This design was run with modified .lib files in place of the original ASAP7 PDK's. Gate delays, capacitances and power were changed (see the excerpt below), so these are not the results of the original ASAP7. The PDK's .lef, .gds and wire RC files are unchanged.

File: src/rtl/branch_resolution_unit.sv
// rtl/branch_resolution_unit.sv - in-order branch tag queue with out-of-order resolve and squash
// Entries are indexed by tag; head/tail carry an extra wrap bit that doubles as the tag color.
module branch_resolution_unit #(
    parameter int DEPTH      = 8,
    parameter int ADDR_WIDTH = 32,
    localparam int IDW       = $clog2(DEPTH)
) (
    input  logic                  clk,
    input  logic                  rst,
    input  logic                  alloc_valid,
    input  logic                  alloc_prediction,
    input  logic [ADDR_WIDTH-1:0] alloc_taken_target,
    input  logic [ADDR_WIDTH-1:0] alloc_fallthrough,
    output logic                  alloc_ready,
    output logic [IDW-1:0]        alloc_id,
    output logic                  alloc_color,
    input  logic                  exe_valid,
    input  logic [IDW-1:0]        exe_id,
    input  logic                  exe_color,
    input  logic                  exe_outcome,
    output logic                  result_valid,
    output logic                  result_prediction,
    output logic                  result_outcome,
    output logic [ADDR_WIDTH-1:0] result_recovery_target,
    output logic [IDW-1:0]        result_branch_id,
    output logic                  result_color_bit
);

    localparam logic [IDW:0] PTR_ONE = {{IDW{1'b0}}, 1'b1};

    logic [IDW:0]            head;
    logic [IDW:0]            tail;
    logic [IDW-1:0]          head_idx;
    logic [IDW-1:0]          tail_idx;
    logic [DEPTH-1:0]        ent_valid;
    logic [DEPTH-1:0]        ent_resolved;
    logic [DEPTH-1:0]        ent_pred;
    logic [DEPTH-1:0]        ent_outcome;
    logic [DEPTH-1:0]        ent_color;
    logic [ADDR_WIDTH-1:0]   ent_taken [DEPTH];
    logic [ADDR_WIDTH-1:0]   ent_fall  [DEPTH];
    logic                    empty;
    logic                    full;
    logic                    mispredict;
    logic                    exe_accept;
    logic                    alloc_fire;

    assign head_idx = head[IDW-1:0];
    assign tail_idx = tail[IDW-1:0];
    assign empty    = (head == tail);
    assign full     = (head_idx == tail_idx) && (head[IDW] != tail[IDW]);

    assign result_valid           = !empty && ent_valid[head_idx] && ent_resolved[head_idx];
    assign result_prediction      = ent_pred[head_idx];
    assign result_outcome         = ent_outcome[head_idx];
    assign result_recovery_target = ent_outcome[head_idx] ? ent_taken[head_idx] : ent_fall[head_idx];
    assign result_branch_id       = head_idx;
    assign result_color_bit       = ent_color[head_idx];

    assign mispredict  = result_valid && (result_prediction != result_outcome);
    assign alloc_ready = !full && !mispredict;
    assign alloc_id    = tail_idx;
    assign alloc_color = tail[IDW];
    assign alloc_fire  = alloc_valid && alloc_ready;

    // A stale color or already-resolved entry means the report belongs to a squashed or duplicate branch.
    assign exe_accept = exe_valid && !mispredict && ent_valid[exe_id]
                        && (ent_color[exe_id] == exe_color) && !ent_resolved[exe_id];

    always_ff @(posedge clk) begin
        if (rst) begin
            head         <= '0;
            tail         <= '0;
            ent_valid    <= '0;
            ent_resolved <= '0;
            ent_pred     <= '0;
            ent_outcome  <= '0;
            ent_color    <= '0;
            for (int i = 0; i < DEPTH; i++) begin
                ent_taken[i] <= '0;
                ent_fall[i]  <= '0;
            end
        end else begin
            if (result_valid) begin
                head                <= head + PTR_ONE;
                ent_valid[head_idx] <= 1'b0;
            end
            // Squash: retiring head advances too, so tail = head+1 leaves the queue empty.
            if (mispredict) begin
                tail      <= head + PTR_ONE;
                ent_valid <= '0;
            end else begin
                if (exe_accept) begin
                    ent_resolved[exe_id] <= 1'b1;
                    ent_outcome[exe_id]  <= exe_outcome;
                end
                if (alloc_fire) begin
                    ent_valid[tail_idx]    <= 1'b1;
                    ent_resolved[tail_idx] <= 1'b0;
                    ent_pred[tail_idx]     <= alloc_prediction;
                    ent_outcome[tail_idx]  <= 1'b0;
                    ent_color[tail_idx]    <= tail[IDW];
                    ent_taken[tail_idx]    <= alloc_taken_target;
                    ent_fall[tail_idx]     <= alloc_fallthrough;
                    tail                   <= tail + PTR_ONE;
                end
            end
        end
    end

endmodule

File: config.mk
export PLATFORM = asap7
export DESIGN_NAME = branch_resolution_unit
export DESIGN_NICKNAME = d
export VERILOG_FILES = /design/src/rtl/branch_resolution_unit.sv
export SDC_FILE = /design/constraint.sdc
export NUM_CORES = 1
export LEC_CHECK = 0
export CORE_MARGIN = 1
export CORE_UTILIZATION = 45
export CORNER = WC
export CTS_CLUSTER_DIAMETER = 15
export CTS_CLUSTER_SIZE = 24
export DETAILED_ROUTE_END_ITERATION = 8
export DONT_BUFFER_PORTS = 1
export HOLD_SLACK_MARGIN = 12.0
export MAX_ROUTING_LAYER = M5
export SYNTH_ARGS = -nofsm -noshare
export SYNTH_HDL_FRONTEND = slang
export SYNTH_SLANG_ARGS = --single-unit
export WC_NLDM_LIB_FILES = /design/modified/asap7sc7p5t_AO_RVT_SS_nldm_211120.lib /design/modified/asap7sc7p5t_INVBUF_RVT_SS_nldm_220122.lib /design/modified/asap7sc7p5t_OA_RVT_SS_nldm_211120.lib /design/modified/asap7sc7p5t_SIMPLE_RVT_SS_nldm_211120.lib /design/modified/asap7sc7p5t_SEQ_RVT_SS_nldm_220123.lib
File: constraint.sdc
# times in ps, capacitances in fF
create_clock -name clk -period 2110 [get_ports clk]
set_input_delay 211 -clock clk [delete_from_list [all_inputs] [get_ports clk]]
set_output_delay 211 -clock clk [all_outputs]
set_load 1 [all_outputs]
File: asap7_excerpts/config.mk
# Excerpt of asap7/config.mk
# A value set with ?= is a default, which the design's own settings replace.
export DONT_USE_CELLS          = *x1p*_ASAP7* *xp*_ASAP7*
export DONT_USE_CELLS          += SDF* ICG*
export PLACE_DENSITY ?= 0.60
export MIN_ROUTING_LAYER       ?= M2
export MIN_CLK_ROUTING_LAYER   ?= M4
export MAX_ROUTING_LAYER       ?= M7
File: asap7_excerpts/tech.lef
# Excerpt of asap7/lef/asap7_tech_1x_201209.lef
LAYER M1
  TYPE ROUTING ;
  DIRECTION VERTICAL ;
  PITCH 0.036 ;
  WIDTH 0.018 ;
END M1
LAYER M2
  TYPE ROUTING ;
  DIRECTION HORIZONTAL ;
  WIDTH 0.018 ;
  PITCH 0.045 0.036 ;
END M2
LAYER M3
  TYPE ROUTING ;
  DIRECTION VERTICAL ;
  PITCH 0.036 ;
  WIDTH 0.018 ;
END M3
LAYER M4
  TYPE ROUTING ;
  DIRECTION HORIZONTAL ;
  PITCH 0.048 ;
  WIDTH 0.024 ;
END M4
LAYER M5
  TYPE ROUTING ;
  DIRECTION VERTICAL ;
  PITCH 0.048 ;
  WIDTH 0.024 ;
END M5
LAYER M6
  TYPE ROUTING ;
  DIRECTION HORIZONTAL ;
  PITCH 0.064 ;
  WIDTH 0.032 ;
END M6
LAYER M7
  TYPE ROUTING ;
  DIRECTION VERTICAL ;
  PITCH 0.064 ;
  WIDTH 0.032 ;
  TYPE ROUTING ;
  DIRECTION VERTICAL ;
END M7
# Excerpt of asap7/lef/asap7sc7p5t_28_R_1x_220121a.lef
SITE asap7sc7p5t
  CLASS CORE ;
  SIZE 0.054 BY 0.270 ;
END asap7sc7p5t
File: asap7_excerpts/setRC.tcl
# Excerpt of asap7/setRC.tcl
# kohm/um and fF/um, for estimates until the routed wires are extracted.
set_layer_rc -layer M2 -resistance 4.62311E-02 -capacitance 1.84542E-01
set_layer_rc -layer M3 -resistance 3.63251E-02 -capacitance 1.53955E-01
set_layer_rc -layer M4 -resistance 2.03083E-02 -capacitance 1.89434E-01
set_layer_rc -layer M5 -resistance 1.93005E-02 -capacitance 1.71593E-01
set_layer_rc -layer M6 -resistance 1.18619E-02 -capacitance 1.76146E-01
set_layer_rc -layer M7 -resistance 1.25311E-02 -capacitance 1.47030E-01
set_wire_rc -signal -resistance 3.23151E-02 -capacitance 1.73323E-01
set_wire_rc -clock -resistance 5.13971E-02 -capacitance 1.44549E-01
File: asap7_excerpts/modified/cells.lib
/* modified .lib (not the original values) */
/* An excerpt, not the whole library; the values are the modified ones that the flow read. It holds,
   for a selection of cell families, the type with the most total area after synthesis of run 1. It
   also covers part of the worst setup path after synthesis of run 1. Delay tables are given for
   some arcs of that path, cut to the rows and columns near its slews and loads. Of an arc's
   conditions, only those that set its delay on the path are kept. The other tables are samples, cut
   to their first index points. All files have the units and conditions of the first. Other cells,
   attributes and tables are omitted. */
/* /design/modified/asap7sc7p5t_AO_RVT_SS_nldm_211120.lib (modified) */
library (asap7sc7p5t_AO_RVT_SS_nldm_211120) {
  delay_model : table_lookup;
  capacitive_load_unit (1,ff);
  leakage_power_unit : "1pW";
  time_unit : "1ps";
  voltage_unit : "1V";
  nom_voltage : 0.63;
  lu_table_template (delay_template_7x7_x1) {
    variable_1 : input_net_transition;
    variable_2 : total_output_net_capacitance;
  }
  cell (AO21x1_ASAP7_75t_R) {
    area : 0.08748;
    leakage_power () {
      value : 2680.56;
    }
    pin (Y) {
      direction : output;
      function : "(A1 * A2) + (B)";
    }
    pin (A1) {
      direction : input;
      capacitance : 0.391025;
    }
    pin (A2) {
      direction : input;
      capacitance : 0.401472;
    }
    pin (B) {
      direction : input;
      capacitance : 0.402147;
    }
  }
  cell (AO32x1_ASAP7_75t_R) {
    area : 0.11664;
    pin (Y) {
      direction : output;
      function : "(A1 * A2 * A3) + (B1 * B2)";
      timing () {
        related_pin : "B1";
        timing_sense : positive_unate;
        timing_type : combinational;
        when : "(A1 * A2 * !A3 * B2)";
        cell_fall (delay_template_7x7_x1) {
          index_1 ("20, 40");
          index_2 ("0.72, 1.44");
          values ( \
            "38.402, 42.7817", \
            "43.5374, 47.9017" \
          );
        }
      }
    }
    pin (A1) {
      direction : input;
      capacitance : 0.354903;
    }
    pin (A2) {
      direction : input;
      capacitance : 0.290969;
    }
    pin (A3) {
      direction : input;
      capacitance : 0.327677;
    }
    pin (B1) {
      direction : input;
      capacitance : 0.315698;
    }
    pin (B2) {
      direction : input;
      capacitance : 0.283551;
    }
  }
}
/* /design/modified/asap7sc7p5t_INVBUF_RVT_SS_nldm_220122.lib (modified) */
library (asap7sc7p5t_INVBUF_RVT_SS_nldm_211120) {
  lu_table_template (delay_template_7x7_x1) {
    variable_1 : input_net_transition;
    variable_2 : total_output_net_capacitance;
  }
  power_lut_template (power_template_7x7_x1) {
    variable_1 : input_transition_time;
    variable_2 : total_output_net_capacitance;
  }
  cell (BUFx2_ASAP7_75t_R) {
    area : 0.0729;
    leakage_power () {
      value : 2923.15;
    }
    pin (Y) {
      direction : output;
      function : "A";
      timing () {
        related_pin : "A";
        timing_sense : positive_unate;
        timing_type : combinational;
        cell_fall (delay_template_7x7_x1) {
          index_1 ("5, 10");
          index_2 ("5.76, 11.52");
          values ( \
            "53.9174, 73.2961", \
            "56.1262, 75.5245" \
          );
        }
      }
      internal_power () {
        related_pin : "A";
        rise_power (power_template_7x7_x1) {
          index_1 ("5, 10, 20");
          index_2 ("1.44, 2.88, 5.76");
          values ( \
            "0.102701, 0.107378, 0.111039", \
            "0.101281, 0.105802, 0.109502", \
            "0.098157, 0.101988, 0.105894" \
          );
        }
      }
    }
    pin (A) {
      direction : input;
      capacitance : 0.572345;
    }
  }
  cell (INVx1_ASAP7_75t_R) {
    area : 0.04374;
    leakage_power () {
      value : 1350.67;
    }
    pin (Y) {
      direction : output;
      function : "!A";
      timing () {
        related_pin : "A";
        timing_sense : negative_unate;
        timing_type : combinational;
        cell_rise (delay_template_7x7_x1) {
          index_1 ("5, 10");
          index_2 ("0.72, 1.44, 2.88");
          values ( \
            "10.3335, 15.2082, 24.8338", \
            "12.1737, 17.0821, 26.7187" \
          );
        }
      }
    }
    pin (A) {
      direction : input;
      capacitance : 0.636643;
    }
  }
}
/* /design/modified/asap7sc7p5t_OA_RVT_SS_nldm_211120.lib (modified) */
library (asap7sc7p5t_OA_RVT_SS_nldm_211120) {
  lu_table_template (delay_template_7x7_x1) {
    variable_1 : input_net_transition;
    variable_2 : total_output_net_capacitance;
  }
  power_lut_template (power_template_7x7_x1) {
    variable_1 : input_transition_time;
    variable_2 : total_output_net_capacitance;
  }
  cell (OA211x2_ASAP7_75t_R) {
    area : 0.11664;
    leakage_power () {
      value : 3299.74;
    }
    pin (Y) {
      direction : output;
      function : "(A1 * B * C) + (A2 * B * C)";
      internal_power () {
        related_pin : "C";
        when : "(!A1 * A2 * B)";
        rise_power (power_template_7x7_x1) {
          index_1 ("5, 10");
          index_2 ("1.44, 2.88, 5.76");
          values ( \
            "0.152856, 0.156862, 0.162557", \
            "0.152138, 0.156155, 0.161903" \
          );
        }
      }
    }
    pin (A1) {
      direction : input;
      capacitance : 0.398216;
    }
    pin (A2) {
      direction : input;
      capacitance : 0.423635;
    }
    pin (B) {
      direction : input;
      capacitance : 0.321149;
    }
    pin (C) {
      direction : input;
      capacitance : 0.330137;
    }
  }
  cell (OA21x2_ASAP7_75t_R) {
    area : 0.10206;
    pin (Y) {
      direction : output;
      function : "(A1 * B) + (A2 * B)";
      timing () {
        related_pin : "A2";
        timing_sense : positive_unate;
        timing_type : combinational;
        cell_rise (delay_template_7x7_x1) {
          index_1 ("20, 40, 80");
          index_2 ("1.44, 2.88, 5.76");
          values ( \
            "27.1953, 31.7345, 39.7157", \
            "32.188, 36.7076, 44.6632", \
            "39.9033, 44.5038, 52.6291" \
          );
        }
      }
    }
    pin (A1) {
      direction : input;
      capacitance : 0.451444;
    }
    pin (A2) {
      direction : input;
      capacitance : 0.477773;
    }
    pin (B) {
      direction : input;
      capacitance : 0.467815;
    }
  }
}
/* /design/modified/asap7sc7p5t_SIMPLE_RVT_SS_nldm_211120.lib (modified) */
library (asap7sc7p5t_SIMPLE_RVT_SS_nldm_211120) {
  lu_table_template (delay_template_7x7_x1) {
    variable_1 : input_net_transition;
    variable_2 : total_output_net_capacitance;
  }
  cell (AND3x1_ASAP7_75t_R) {
    area : 0.08748;
    leakage_power () {
      value : 2894.98;
    }
    pin (Y) {
      direction : output;
      function : "(A * B * C)";
    }
    pin (A) {
      direction : input;
      capacitance : 0.543181;
    }
    pin (B) {
      direction : input;
      capacitance : 0.506022;
    }
    pin (C) {
      direction : input;
      capacitance : 0.50524;
    }
  }
  cell (AND4x1_ASAP7_75t_R) {
    area : 0.10206;
    pin (Y) {
      direction : output;
      function : "(A * B * C * D)";
      timing () {
        related_pin : "D";
        timing_sense : positive_unate;
        timing_type : combinational;
        cell_rise (delay_template_7x7_x1) {
          index_1 ("20, 40, 80");
          index_2 ("0.72, 1.44");
          values ( \
            "59.8922, 68.301", \
            "64.2303, 72.5948", \
            "71.1937, 79.8443" \
          );
        }
      }
    }
    pin (A) {
      direction : input;
      capacitance : 0.54753;
    }
    pin (B) {
      direction : input;
      capacitance : 0.505832;
    }
    pin (C) {
      direction : input;
      capacitance : 0.502236;
    }
    pin (D) {
      direction : input;
      capacitance : 0.521216;
    }
  }
  cell (NAND2x1_ASAP7_75t_R) {
    area : 0.08748;
    leakage_power () {
      value : 1274.88;
    }
    pin (Y) {
      direction : output;
      function : "(!A) + (!B)";
      timing () {
        related_pin : "A";
        timing_sense : negative_unate;
        timing_type : combinational;
        cell_rise (delay_template_7x7_x1) {
          index_1 ("5, 10, 20");
          index_2 ("0.72, 1.44, 2.88");
          values ( \
            "11.6241, 15.3099, 22.5263", \
            "12.9009, 16.6184, 23.8647", \
            "15.6481, 19.343, 26.5896" \
          );
        }
      }
    }
    pin (A) {
      direction : input;
      capacitance : 0.971144;
    }
    pin (B) {
      direction : input;
      capacitance : 0.970666;
    }
  }
  cell (NOR2x1_ASAP7_75t_R) {
    area : 0.08748;
    leakage_power () {
      value : 1244.33;
    }
    pin (Y) {
      direction : output;
      function : "(!A * !B)";
      timing () {
        related_pin : "A";
        timing_sense : negative_unate;
        timing_type : combinational;
        cell_rise (delay_template_7x7_x1) {
          index_1 ("5, 10");
          index_2 ("0.72, 1.44");
          values ( \
            "18.6859, 24.917", \
            "20.8729, 27.1503" \
          );
        }
      }
    }
    pin (A) {
      direction : input;
      capacitance : 1.01542;
    }
    pin (B) {
      direction : input;
      capacitance : 1.03211;
    }
  }
  cell (OR3x1_ASAP7_75t_R) {
    area : 0.08748;
    leakage_power () {
      value : 1718.49;
    }
    pin (Y) {
      direction : output;
      function : "(A) + (B) + (C)";
    }
    pin (A) {
      direction : input;
      capacitance : 0.626064;
    }
    pin (B) {
      direction : input;
      capacitance : 0.582429;
    }
    pin (C) {
      direction : input;
      capacitance : 0.583023;
    }
  }
  cell (OR4x1_ASAP7_75t_R) {
    area : 0.10206;
    pin (Y) {
      direction : output;
      function : "(A) + (B) + (C) + (D)";
      timing () {
        related_pin : "D";
        timing_sense : positive_unate;
        timing_type : combinational;
        cell_fall (delay_template_7x7_x1) {
          index_1 ("20, 40");
          index_2 ("0.72, 1.44");
          values ( \
            "85.3781, 94.4127", \
            "89.9353, 98.9805" \
          );
        }
      }
    }
    pin (A) {
      direction : input;
      capacitance : 0.631546;
    }
    pin (B) {
      direction : input;
      capacitance : 0.581263;
    }
    pin (C) {
      direction : input;
      capacitance : 0.576672;
    }
    pin (D) {
      direction : input;
      capacitance : 0.598438;
    }
  }
  cell (XNOR2x2_ASAP7_75t_R) {
    area : 0.16038;
    leakage_power () {
      value : 4952.74;
    }
    pin (Y) {
      direction : output;
      function : "(A * B) + (!A * !B)";
      timing () {
        related_pin : "A";
        timing_sense : positive_unate;
        timing_type : combinational;
        when : "B";
        cell_rise (delay_template_7x7_x1) {
          index_1 ("5, 10, 20");
          index_2 ("1.44, 2.88");
          values ( \
            "36.4153, 43.1357", \
            "37.9265, 44.6494", \
            "40.9051, 47.6156" \
          );
        }
      }
    }
    pin (A) {
      direction : input;
      capacitance : 0.929257;
    }
    pin (B) {
      direction : input;
      capacitance : 0.884555;
    }
  }
}
/* /design/modified/asap7sc7p5t_SEQ_RVT_SS_nldm_220123.lib (modified) */
library (asap7sc7p5t_SEQ_RVT_SS_nldm_220123) {
  lu_table_template (delay_template_7x7) {
    variable_1 : input_net_transition;
    variable_2 : total_output_net_capacitance;
  }
  power_lut_template (passive_power_template_7x1) {
    variable_1 : input_transition_time;
  }
  cell (DFFHQNx1_ASAP7_75t_R) {
    area : 0.2916;
    leakage_power () {
      value : 4281.61;
    }
    pin (QN) {
      direction : output;
      function : "IQN";
      timing () {
        related_pin : "CLK";
        timing_sense : non_unate;
        timing_type : rising_edge;
        cell_rise (delay_template_7x7) {
          index_1 ("5, 10");
          index_2 ("0.72, 1.44, 2.88");
          values ( \
            "67.5156, 75.004, 87.2659", \
            "69.2865, 76.7698, 89.0374" \
          );
        }
      }
    }
    pin (CLK) {
      direction : input;
      capacitance : 0.504701;
      internal_power () {
        when : "(!D * !QN)";
        fall_power (passive_power_template_7x1) {
          index_1 ("5, 10, 20");
          values ( \
            "0.361042, 0.359359, 0.356082" \
          );
        }
      }
    }
    pin (D) {
      direction : input;
      capacitance : 0.59294;
    }
    ff (IQN,IQNN) {
      clocked_on : "CLK";
      next_state : "!D";
    }
  }
}
(results with the modified .lib)
---- Yosys cells after proc, flatten, opt, wreduce, memory -nomap -nowiden ----
Memories as Yosys holds them, arrays and structs flattened. A register that Yosys moved wholly into a read port is not among the register bits.
Cells that the tools add are included.
word-level totals
  flip-flop bits (word level) ............. 48
  RAM bits ................................ 512
  bits of input ports ..................... 74
  memories ................................ 2
operators by class
  $add $sub $neg .......................... 2
  $lt $le $gt $ge ......................... 6
  equality and inequality tests ........... 5
  multiplexer cells ....................... 55
  bitwise logic cells ..................... 8
  reduce and logical (&&, ||, !) cells .... 22
memories
  name       words  bits a word  read ports  clocked after Yosys merged registers in  write ports  RTL line  text
  ent_fall   8      32           1           1                                        8            41        logic [ADDR_WIDTH-1:0] ent_fall [DEPTH];
  ent_taken  8      32           1           1                                        8            40        logic [ADDR_WIDTH-1:0] ent_taken [DEPTH];
operators with widths
  cell                 number
  $mux 32              3
  $mux 8               11
  $reduce_or 32->1     2
  $and 8x8->8          3
  $bmux 1 s3           8
  $bwmux 8             3
  $mux 1               19
  $mux 3               6
  $not 8->8            2
  $or 8x8->8           2
  $logic_and 1x1->1    13
  $lt 3x4->1 const B   3
  $demux 1 s3          3
  $ge 3x1->1 const B   3
  $add 4x1->4 const B  2
  $mux 4               2
  $eq 4x4->1           1
  $logic_not 1->1      4
  $eq 3x3->1           1
  $ne 1x1->1           2
  $reduce_and 2->1     1
  $reduce_bool 2->1    1
  $reduce_or 2->1      1
  $eq 1x1->1           1
  $not 1->1            1

---- Depth between registers and ports, before layout ----
Gate-level depths: netlist of run 1.
  depth in word-level cells ............... 15
  mapped depth ............................ 15

---- Worst setup path before layout of run 1 ----
OpenSTA, ideal clock, no wires.
  path type ............................... input port to flip-flop
  start ................................... in exe_id[1]
  end ..................................... reg ent_outcome[6]
  setup time .............................. 27.1 ps
  data arrival time ....................... 745.4 ps
  required time ........................... 2082.9 ps
  path slack .............................. 1337.5 ps
  stages .................................. 9
  buffers on the path ..................... 2
  cells stage by stage .................... BUFx2 > AND2x2 > AO32x1 > OR5x1 > OR4x1 > AOI21x1 > BUFx2 > AND4x1 > OA21x2
on the way
  longest elaborated chain between the ends .. 10
  elaborated cells on any way between the ends .. 22
RTL lines
  what                                                             RTL line  text
  start: declaration                                               18        input logic [IDW-1:0] exe_id,
  $lt 3x4->1 (implied by the code) (tied with other cells)         95        ent_outcome[exe_id] <= exe_outcome;
  $logic_and 1x1->1 (implied by the code) (tied with other cells)  95
  $mux 1 (implied by the code) (tied with other cells)             95
  $demux 1 s3 / $logic_and 1x1->1 (equally long branches)          95, 68
  $bwmux 8 / $logic_and 1x1->1 (equally long branches)             95, 68
  $mux 8 (*)                                                       93        if (exe_accept) begin
  $mux 8 (*)                                                       89        if (mispredict) begin
  $mux 8 (*)                                                       71        if (rst) begin
  $and 8x8->8 (no source line)                                     -
  $mux 8 (*)                                                       97        if (alloc_fire) begin
  end signal: indexed assignment                                   95
  end: declaration                                                 38        logic [DEPTH-1:0] ent_outcome;
Every way passes the cells marked *; elsewhere a longest branch is shown, timed or not. The select of a mux whose other input is x is not followed.
A chain may end at the register's enable or synchronous reset.

---- Use of the excerpt's cells after synthesis of run 1 ----
cells by type
  cell                           number  area (µm²)
  DFFHQNx1                       563     164.171
  OA211x2                        500     58.320
  BUFx2                          490     35.721
  AO21x1                         383     33.505
  INVx1                          550     24.057
  NAND2x1                        237     20.733
  OR3x1                          112     9.798
  AO32x1                         66      7.698
  AND3x1                         61      5.336
  OA21x2                         45      4.593
  NOR2x1                         39      3.412
  XNOR2x2                        9       1.443
  OR4x1                          9       0.919
  AND4x1                         6       0.612
  types not in the excerpt (28)  662     71.865
  total                          3732    442.182

---- Worst setup path after synthesis of run 1, arc by arc ----
OpenSTA, ideal clock, no wires.
launch
  path type ............................... input port to flip-flop
  input arrival ........................... 211.0 ps
arcs
  cell     pins     edges         input transition (ps)  fanout  load capacitance (fF)  arc delay (ps)  arrival at the output (ps)
  BUFx2    A to Y   fall to fall  0.0                    10      5.87                   52.1            263.1
  AND2x2   A to Y   fall to fall  48.3                   4       1.98                   60.1            323.2
  AO32x1   B1 to Y  fall to fall  24.3                   1       0.50                   38.1            361.4
  OR5x1    D to Y   fall to fall  13.7                   1       0.60                   100.4           461.7
  OR4x1    D to Y   fall to fall  35.4                   1       0.81                   90.0            551.8
  AOI21x1  B to Y   fall to rise  33.4                   6       3.17                   32.8            584.6
  BUFx2    A to Y   rise to rise  47.9                   10      5.34                   70.1            654.7
  AND4x1   D to Y   rise to rise  58.8                   1       0.48                   64.6            719.3
  OA21x2   A2 to Y  rise to rise  26.3                   1       0.59                   26.1            745.4
end of the path
  data arrival time ....................... 745.4 ps
  required time ........................... 2082.9 ps
  path slack .............................. 1337.5 ps

(results with the modified .lib)
==> results of run 1 <==
==> cell usage in the layout (no fill, tap or decap), types with 9 or more instances in the layout <==
| master | count |
|---|---|
| INVx1 | 545 |
| BUFx2 | 88 |
| AOI21x1 | 19 |
| NAND2x1 | 237 |
| NOR2x1 | 39 |
| AO32x1 | 66 |
| AND3x1 | 61 |
| OR3x1 | 112 |
| XNOR2x2 | 9 |
| AND2x2 | 23 |
| OA21x2 | 45 |
| AO21x1 | 383 |
| OR4x1 | 9 |
| AO22x1 | 180 |
| BUFx5 | 11 |
| AO22x2 | 20 |
| DFFHQNx1 | 559 |
| BUFx16f | 24 |
| OA211x2 | 500 |
==> kinds of logic (layout without fill, tap and decap cells) <==
family	Yosys count	after routing
buffers and inverters	1425	694
DFF	563	563
and+or+nand+nor	504	504
xor gates and xnor gates	12	12
AOI/OAI and AO/OA	1228	1228
==> worst max path at each step <==
stage	from	endpoint	slack [ps]	cells past startpoint
floorplan	exe_id[1]	ent_outcome[6]	1337	9
global placement	head[1]	ent_resolved[3]	945	10
detailed placement	head[1]	ent_resolved[3]	932	10
CTS	flop	result_recovery_target[26]	854	7
global route	flop	result_recovery_target[26]	801	7
finish	flop	result_recovery_target[28]	837	7
==> through the flow <==
| stage | hold WS (ps) | utilization (%) |
|---|---|---|
| 2_1_floorplan | 86.8 | - |
| 3_3_place_gp | 91.2 | 39.4 |
| 3_5_place_dp | 90.8 | 39.4 |
| 4_1_cts | 15.3 | 40.8 |
| 5_1_grt | 12.9 | 40.8 |
| 6_report | 24.1 | 40.8 |
==> where the power goes <==
| part | leakage, nW | internal, mW | switching, mW |
|---|---|---|---|
| combinational | 5820 | 0.0195 | 0.0193 |
| clock | 300 | 0.0528 | 0.0896 |
| sequential | 1960 | 0.204 | 0.00314 |
| total | 8080 | 0.277 | 0.112 |
==> Yosys cell counts, types with 19 or more instances <==
master    count  area [µm²]
AND2x2       23        2.01
AND3x1       61        5.34
AO21x1      383        33.5
AO22x1      180        23.6
AO22x2       20        2.92
AO32x1       66        7.70
AOI21x1      19        2.22
BUFx2       490        35.7
BUFx3       337        29.5
BUFx4f       19        2.22
BUFx6f       21        3.06
DFFHQNx1    563         164
INVx1       550        24.1
NAND2x1     237        20.7
NOR2x1       39        3.41
OA211x2     500        58.3
OA21x2       45        4.59
OR3x1       112        9.80
==> worst register-to-register path: cells and delay by family, from the launching register on <==
kind | cells | stage delay [ps]
DFF | 1 | 165
buffers and inverters | 3 | 344
and+or+nand+nor | 4 | 439
xor gates and xnor gates | 1 | 77
AOI/OAI and AO/OA | 2 | 157
==> flip-flops by register name (all words and copies together), names as in the netlist, named ones only <==
name and cells:
ent_fall 256, ent_taken 256, ent_color 8, ent_outcome 8
ent_pred 8, ent_resolved 8, ent_valid 8, head 4
tail 4
==> layout make-up <==
class	count	area, µm²
fillers	4668	576
clock buffers	37	8.95
inverters	555	24.6
flip-flops and latches	563	164
clock inverters	1	0.190
multi-input cells	1744	182
repair buffers	101	8.25
well taps	288	8.40
==> layer usage <==
metal | vias to the layer above | track usage, % | share of wire (%)
M2 | 16313 | 27.2 | 40
M6 | 0 | - | 0
M3 | 1983 | 22.3 | 48
M4 | 147 | 2.46 | 11
M5 | 0 | 1.26 | 1.7
M7 | - | - | 0
M1 | 10598 | - | -
==> repair_timing <==
action                                 4_1_cts  5_1_grt
endpoints found under the hold margin      526        0
resized for setup                            0        0
hold buffers                                66        0
==> flow_summary.yaml, run 1 <==
yosys:
  synth_cell_types: 42
  ys_seq_area_share_pct: 37.1
  syn_avg_cell_area_um2: 0.118
  synth_compound_area_share_pct: 30.5
  synthArstFlopShare_pct: 0
  netlist_area_um2: 442
  yosys_warnings: 1
  syn-num-nets: 3806
  ys.flop_type: "DFFHQNx1"
  synth_xor_area_share_pct: 0.439
  synth_simple_gate_area_share_pct: 10.3
  synth-seq-cells: 563
  synthCells: 3732
  synth_comb_area_leader: "compound AO/OA/AOI/OAI gates"
  synth_fa_ha_area_share_pct: 0
timing:
  setup_tns_ps: 0
  layout_setup_ws_ps: 837
  finalClockSkew_ps: 25.3
  slew_headroom_pct: 1.99
  clock.fmax_mhz: 786
  post-route-period-util_pct: 60.3
  hold_violations: 0
  post-route-min-period_ps: 1273
  finalMaxSlewViolations: 0
  worstMarginPinSlew_ps: 314
  setup_viol: 0
  grt_setup_unrepaired: "false"
layout:
  antennaDiodeCount: 0
  area_delta_synth_final_pct: -10.2
  finalNonFillerCells: 3289
  drive_gt1_share_pct: 25.7
  layout.nets: 3066
  postLayoutCellArea_um2: 397
pwr:
  vdd_drop_max_mv: 0.638
  power.density_mw_per_mm2: 999
  total_power_mw: 0.397
  p_leak_nw: 8080
critical_path:
  cp_slowest_stage_delay_ps: 184
  critPathLaunchType: "flop"
  cp.required_ps: 1899
  slowest_stage: "DFFHQNx3"
  reg2reg_depth: 10
  r2r_start: "head[0]"
  crit_chain: "BUFx5 -> BUFx3 -> NAND2x1 -> OA211x2 -> OR3x1 -> AND3x1 -> AO21x1"
  path_class: "reg -> out"
  critPathTopFamily: "buffers and inverters"
  r2r_slack_ps: 900
  crit_path_end_kind: "output port"
  arrival_ps: 1062
  timing.rr.end: "ent_resolved[3]"
  cp_num_buf_inv: 2
  critPathMaxFanout: 57
floorplanning:
  dieArea_mm2: 0.00111
  core_area_um2: 972
  dieWidth_um: 33.3
  start_util_pct: 45.5
  rows: 115
  dieHeight_um: 33.3
  ios: 118
place:
  place_ws_ps: 932
  dp_cells: 3185
  dpl_cell_area_um2: 383
  dp_hpwl_mm: 6.19
  io_buffer_count: 0
  gp_routability_congestion: 0.633
route:
  wl_m2_mm: 4.21
  drt_iter0_markers: 851
  ant_nets: 0
  m3_wirelength_mm: 5.09
  wl_m4_mm: 1.11
  wl_per_cell_um: 3.22
  dr.pass1.iters: 4
  routed_wl_mm: 10.6
  via_per_inst: 8.83
  vias: 29041
  drc: 0
run:
  cap_violations: 0
global_route:
  grt_pass1_vias: 25566
  grt_pass1_wl_mm: 15.4
  track_usage_pct: 14.3
  grt_max_degree: 115
  grt_overflow: 0
clock_network:
  clock_latency_ps: 212
  cts_inserted_buffers: 27
  clk_pin_slew_ps: 42
  cts_setup_buffers: 0
  root_buffer: "BUFx8"
  htree_levels: 1
  cts_tree: "done"
  clock_path_buffers: 3
  clock_sinks: 563
hold_path:
  min_from: "exe_outcome"
  min_path_type: "in -> reg"
  min_path_cells: 2
  min_to: "ent_outcome[4]"
run_status:
  status: "finished, final reports clean"
No activity file was read; power rests on OpenSTA's default activity.
==> run 2: changes to the inputs <==
--- a/config.mk
+++ b/config.mk
@@ -5,6 +5,7 @@
 export SDC_FILE = /design/constraint.sdc
 export NUM_CORES = 1
 export LEC_CHECK = 0
+export ABC_AREA = 1
 export CORE_MARGIN = 1
 export CORE_UTILIZATION = 45
 export CORNER = WC
==> constraint.sdc (replaced) <==
# times in ps, capacitances in fF
create_clock -name clk -period 1060 [get_ports clk]
set_input_delay 106 -clock clk [delete_from_list [all_inputs] [get_ports clk]]
set_output_delay 106 -clock clk [all_outputs]
set_load 1 [all_outputs]
(results with the modified .lib)
==> flow_summary.yaml, run 2 <==
run_status:
  status: "finished, final reports clean"
yosys:
  synth-seq-cells: 563
  syn-num-nets: 3598
  yosysMostFrequentCell: "INVx1"
  synth_comb_area_leader: "compound AO/OA/AOI/OAI gates"
  netlist_area_um2: 418
  ys.flop_type: "DFFHQNx1"
  synth_cell_types: 31
  synth_compound_area_share_pct: 32.4
  synthTopCellsByCount: "677 x INVx1, 628 x NAND2x1, 563 x DFFHQNx1, 542 x OAI21x1, 537 x AO21x1"
  synthArstFlopShare_pct: 0
  synthCells: 3524
  synth_top_area_share_pct: 39.3
  synth_fa_ha_area_share_pct: 0
  synth_top_area_cell: "DFFHQNx1"
  yosys_warnings: 1
  syn_avg_cell_area_um2: 0.119
  synth_xor_area_share_pct: 0.230
  synth_area_leaders: "DFFHQNx1 39%, OAI21x1 15%, NAND2x1 13%"
  ys_seq_area_share_pct: 39.3
  synth_simple_gate_area_share_pct: 15.7
timing:
  post-route-period-util_pct: 97.5
  clock.fmax_mhz: 968
  hold_violations: 0
  finalMaxSlewViolations: 0
  setup_viol: 0
  worstMarginPinSlew_ps: 268
  finalClockSkew_ps: 25.8
  grt_setup_unrepaired: "false"
  slew_headroom_pct: 16.3
  post-route-min-period_ps: 1034
  setup_tns_ps: 0
floorplanning:
  rows: 112
  dieArea_mm2: 0.00105
  ios: 118
  core_area_um2: 919
  start_util_pct: 45.4
  dieWidth_um: 32.5
  dieHeight_um: 32.5
layout:
  final_common_cell: "INVx1"
  num-fill-cells: 4862
  utilization_pct: 48.1
  drive_gt1_share_pct: 13.6
  antennaDiodeCount: 0
  area_delta_synth_final_pct: 5.92
  layout_common_cells: "673 x INVx1, 628 x NAND2x1, 560 x DFFHQNx1"
  layout.nets: 3741
  reg_top3: "ent_fall x256, ent_taken x256"
global_route:
  gr-usage-m2_pct: 27.9
  grt_busiest_layer: "M2"
  track_usage_pct: 15.0
  grt_pass1_vias: 27686
  use_m3_pct: 24.1
  grt_pass1_wl_mm: 15.3
  grt_max_degree: 95
  grt_overflow: 0
  m4_usage_pct: 2.52
clock_network:
  clock_latency_ps: 216
  clock_path_buffers: 3
  cts_setup_buffers: 0
  root_buffer: "BUFx8"
  cts_inserted_buffers: 27
  clock_sinks: 563
  cts_tree: "done"
  clk_pin_slew_ps: 38
  htree_levels: 1
critical_path:
  slowest_stage: "DFFHQNx3"
  crit_chain: "INVx4 -> BUFx10 -> AO21x1 -> AO21x1 -> AO21x1 -> AND3x1 -> AOI21x1"
  cp_num_buf_inv: 2
  arrival_ps: 928
  critPathMaxFanout: 94
  critPathLaunchType: "flop"
  critPathTopFamily: "buffers and inverters"
  cp_slowest_stage_delay_ps: 177
  path_class: "reg -> out"
  cp_common_cell: "AO21x1"
  crit_path_end_kind: "output port"
  cp.required_ps: 954
route:
  ant_nets: 0
  wl_per_cell_um: 2.58
  drc: 0
  via_per_inst: 7.46
  dr.pass1.iters: 4
  vias: 29518
  drt_iter0_markers: 575
  routed_wl_mm: 10.2
place:
  io_buffer_count: 0
  dp_hpwl_mm: 6.04
  gp_routability_congestion: 0.626
pwr:
  power.density_mw_per_mm2: 2690
  p_leak_nw: 9350
  vdd_drop_max_mv: 1.51
run:
  cap_violations: 0
hold_path:
  min_path_type: "in -> reg"
==> run 2: changes by cell type after synthesis, moves of 20 or more <==
cell     before  now
INVx1       550  677
BUFx3       337   25
NAND2x1     237  628
AND3x1       61   32
OR3x1       112    4
BUFx2       490  157
AOI21x1      19   99
OA211x2     500    1
AO22x1      180    2
AO22x2       20    0
AO21x1      383  537
AO32x1       66   32
OA21x2       45   71
OAI21x1       2  542
==> run 2: final timing paths <==
path | slack (ps) | cells after the start | endpoint | start
worst max register to register | 177 | 14 | ent_fall[2][23] | head[0]
worst min register to register | 72 | 1 | ent_resolved[6] | ent_resolved[6]
worst min-delay path | 22 | 5 | ent_taken[6][10] | alloc_taken_target[10]
worst max-delay path | 26 | 7 | result_recovery_target[18] | flop
==> run 2: kinds of logic (layout without fill, tap and decap cells) <==
family / after synthesis / in the layout
flops: 563 / 563
buf+inv: 922 / 1075
simple gates: 735 / 735
compound gates: 1298 / 1298
xor+xnor: 6 / 6
==> run 2: worst min-delay path, cell delays in order <==
cell,delay [ps]
BUFx2,31
BUFx2,37
INVx1,12
BUFx2,60
OAI21x1,17
==> run 2: cell type report <==
type | count | area [µm²] | share of cell area (%)
Sequential cell | 563 | 164 | 37.1
Clock buffer | 37 | 8.95 | 2.02
Multi-Input combinational cell | 2039 | 202 | 45.7
Tap cell | 281 | 8.19 | 1.85
Inverter | 681 | 30.0 | 6.78
Clock inverter | 2 | 0.671 | 0.152
Timing Repair Buffer | 355 | 28.3 | 6.40
==> run 2: where the power goes <==
group	leakage (nW)	internal [mW]	switching, mW
Combinational	7100	0.218	0.238
Sequential	1950	0.421	0.0201
Clock	305	0.106	0.179
==> run 2: timing repair <==
action,in CTS,in global routing
hold buffers,305,0
hold endpoints to repair,563,0
resized for setup,0,0
==> run 2: through the flow <==
step,total power [mW],std cells,setup WS [ps],area (µm²),hold slack (ps)
floorplan,0.837,3524,437,418,69.8
detailed placement,0.909,3614,233,410,72.4
finish,1.19,3958,26.5,442,21.6
global route,1.23,3958,5.53,442,16.2
global placement,0.908,3614,247,410,71.4
CTS,1.19,3958,35.4,442,12.1
==> run 2: layer usage <==
metal | routed length (µm) | up-vias
M1 | - | 11372
M2 | 4110 | 16394
M3 | 4990 | 1607
M4 | 951 | 145
M5 | 147 | 0
M6 | 0 | 0
M7 | 0 | -
==> run 3: changes to the inputs <==
--- a/config.mk
+++ b/config.mk
@@ -14,7 +14,6 @@
 export DETAILED_ROUTE_END_ITERATION = 8
 export DONT_BUFFER_PORTS = 1
 export HOLD_SLACK_MARGIN = 12.0
-export MAX_ROUTING_LAYER = M5
 export SYNTH_ARGS = -nofsm -noshare
 export SYNTH_HDL_FRONTEND = slang
 export SYNTH_SLANG_ARGS = --single-unit
==> constraint.sdc (replaced) <==
# times in ps, capacitances in fF
create_clock -name clk -period 1130 [get_ports clk]
set_input_delay 113 -clock clk [delete_from_list [all_inputs] [get_ports clk]]
set_output_delay 113 -clock clk [all_outputs]
set_load 1 [all_outputs]
(results with the modified .lib)
==> flow_summary.yaml, run 3 (same netlist as run 2, synthesis figures left out) <==
clock_network:
  clock_sinks: 563
  cts_setup_buffers: 0
  clock_latency_ps: 217
  cts_resized: 0
  clock_path_buffers: 3
  root_buffer: "BUFx8"
  cts_hold_buf: 296
  htree_levels: 1
  clk_pin_slew_ps: 39
  cts_tree: "done"
  cts_inserted_buffers: 27
critical_path:
  r2r_slack_ps: 144
  path_class: "reg -> out"
  critPathLaunchType: "flop"
  r2r_start: "head[2]"
  cp.required_ps: 1017
  crit_path_end_kind: "output port"
  critPathMaxFanout: 80
  arrival_ps: 954
timing:
  layout_setup_ws_ps: 63.3
  post-route-period-util_pct: 94.4
  setup_tns_ps: 0
  slew_headroom_pct: 18.0
  finalClockSkew_ps: 25.6
  finalMaxSlewViolations: 0
  timing.hold.ws_ps: 26.0
  worstMarginPinSlew_ps: 263
  post-route-min-period_ps: 1067
  grt_setup_unrepaired: "false"
  setup_viol: 0
  clock.fmax_mhz: 938
  hold_violations: 0
route:
  via_per_inst: 7.48
  drt_iter0_markers: 479
  vias: 29486
  wl_per_cell_um: 2.57
  ant_nets: 0
  drc: 0
  routed_wl_mm: 10.1
  dr.pass1.iters: 4
pwr:
  vdd_drop_max_mv: 1.60
  total_power_mw: 1.12
  p_leak_nw: 9320
  power.density_mw_per_mm2: 2530
place:
  dp_hpwl_mm: 5.95
  io_buffer_count: 0
  place_ws_ps: 214
  dp_cells: 3606
  gp_routability_congestion: 0.572
run_status:
  status: "finished, final reports clean"
layout:
  antennaDiodeCount: 0
  reg_top3: "ent_fall x256, ent_taken x256"
  area_delta_synth_final_pct: 5.65
  final_common_cell: "INVx1"
  layout.nets: 3724
  drive_gt1_share_pct: 13.2
  layout_common_cells: "673 x INVx1, 628 x NAND2x1, 560 x DFFHQNx1"
  finalNonFillerCells: 3941
hold_path:
  min_from: "alloc_valid"
  min_path_type: "in -> reg"
global_route:
  grt_pass1_wl_mm: 15.2
  track_usage_pct: 11.4
  grt_pass1_vias: 27210
  grt_overflow: 0
  grt_max_degree: 93
floorplanning:
  dieHeight_um: 32.5
  ios: 118
  core_area_um2: 919
  rows: 112
  dieArea_mm2: 0.00105
  start_util_pct: 45.4
  dieWidth_um: 32.5
run:
  cap_violations: 0
## run 3: per-stage QoR
| stage | utilization (%) | instance area [µm²] |
|---|---|---|
| after floorplan | - | 418 |
| after CTS | 48.0 | 441 |
| after global placement | 44.6 | 410 |
| after global routing | 48.0 | 441 |
| final | 48.0 | 441 |
| after detailed placement | 44.6 | 410 |
## run 3: worst max-delay path: stages, from the launching register on
cell and delay (ps):
DFFHQNx3 163, BUFx5 155, BUFx5 179, AO21x1 49, AO21x1 18, AO21x1 24
AND3x1 67, AOI21x1 27
## run 3: report_power, final
part / leakage (nW) / internal [mW] / switching (mW)
logic: 7070 / 0.205 / 0.220
clock network: 304 / 0.0993 / 0.168
registers: 1950 / 0.395 / 0.0202
total: 9320 / 0.700 / 0.408
## run 3: worst paths after layout
kind,end,cells after the start
hold / removal,tail[2],6
setup reg to reg,ent_fall[3][17],12
setup / recovery,result_recovery_target[21],7
hold reg to reg,ent_resolved[6],1
## run 3: layout make-up
class                      count  area, µm²
inverter                     681       30.0
multi-input combinational   2039        202
clock inverter                 3      0.539
timing repair buffer         338       27.4
tap                          281       8.19
fill                        4753        478
sequential                   563        164
clock buffer                  36       8.88
## run 3: metal layers
layer | vias to the layer above | wire [µm] | GRT usage [%]
M7 | - | 0 | 0
M6 | 0 | 0 | 0
M3 | 1586 | 4880 | 23.4
M1 | 11338 | - | -
M5 | 2 | 149 | 1.21
M4 | 127 | 923 | 2.21
M2 | 16433 | 4160 | 28.4
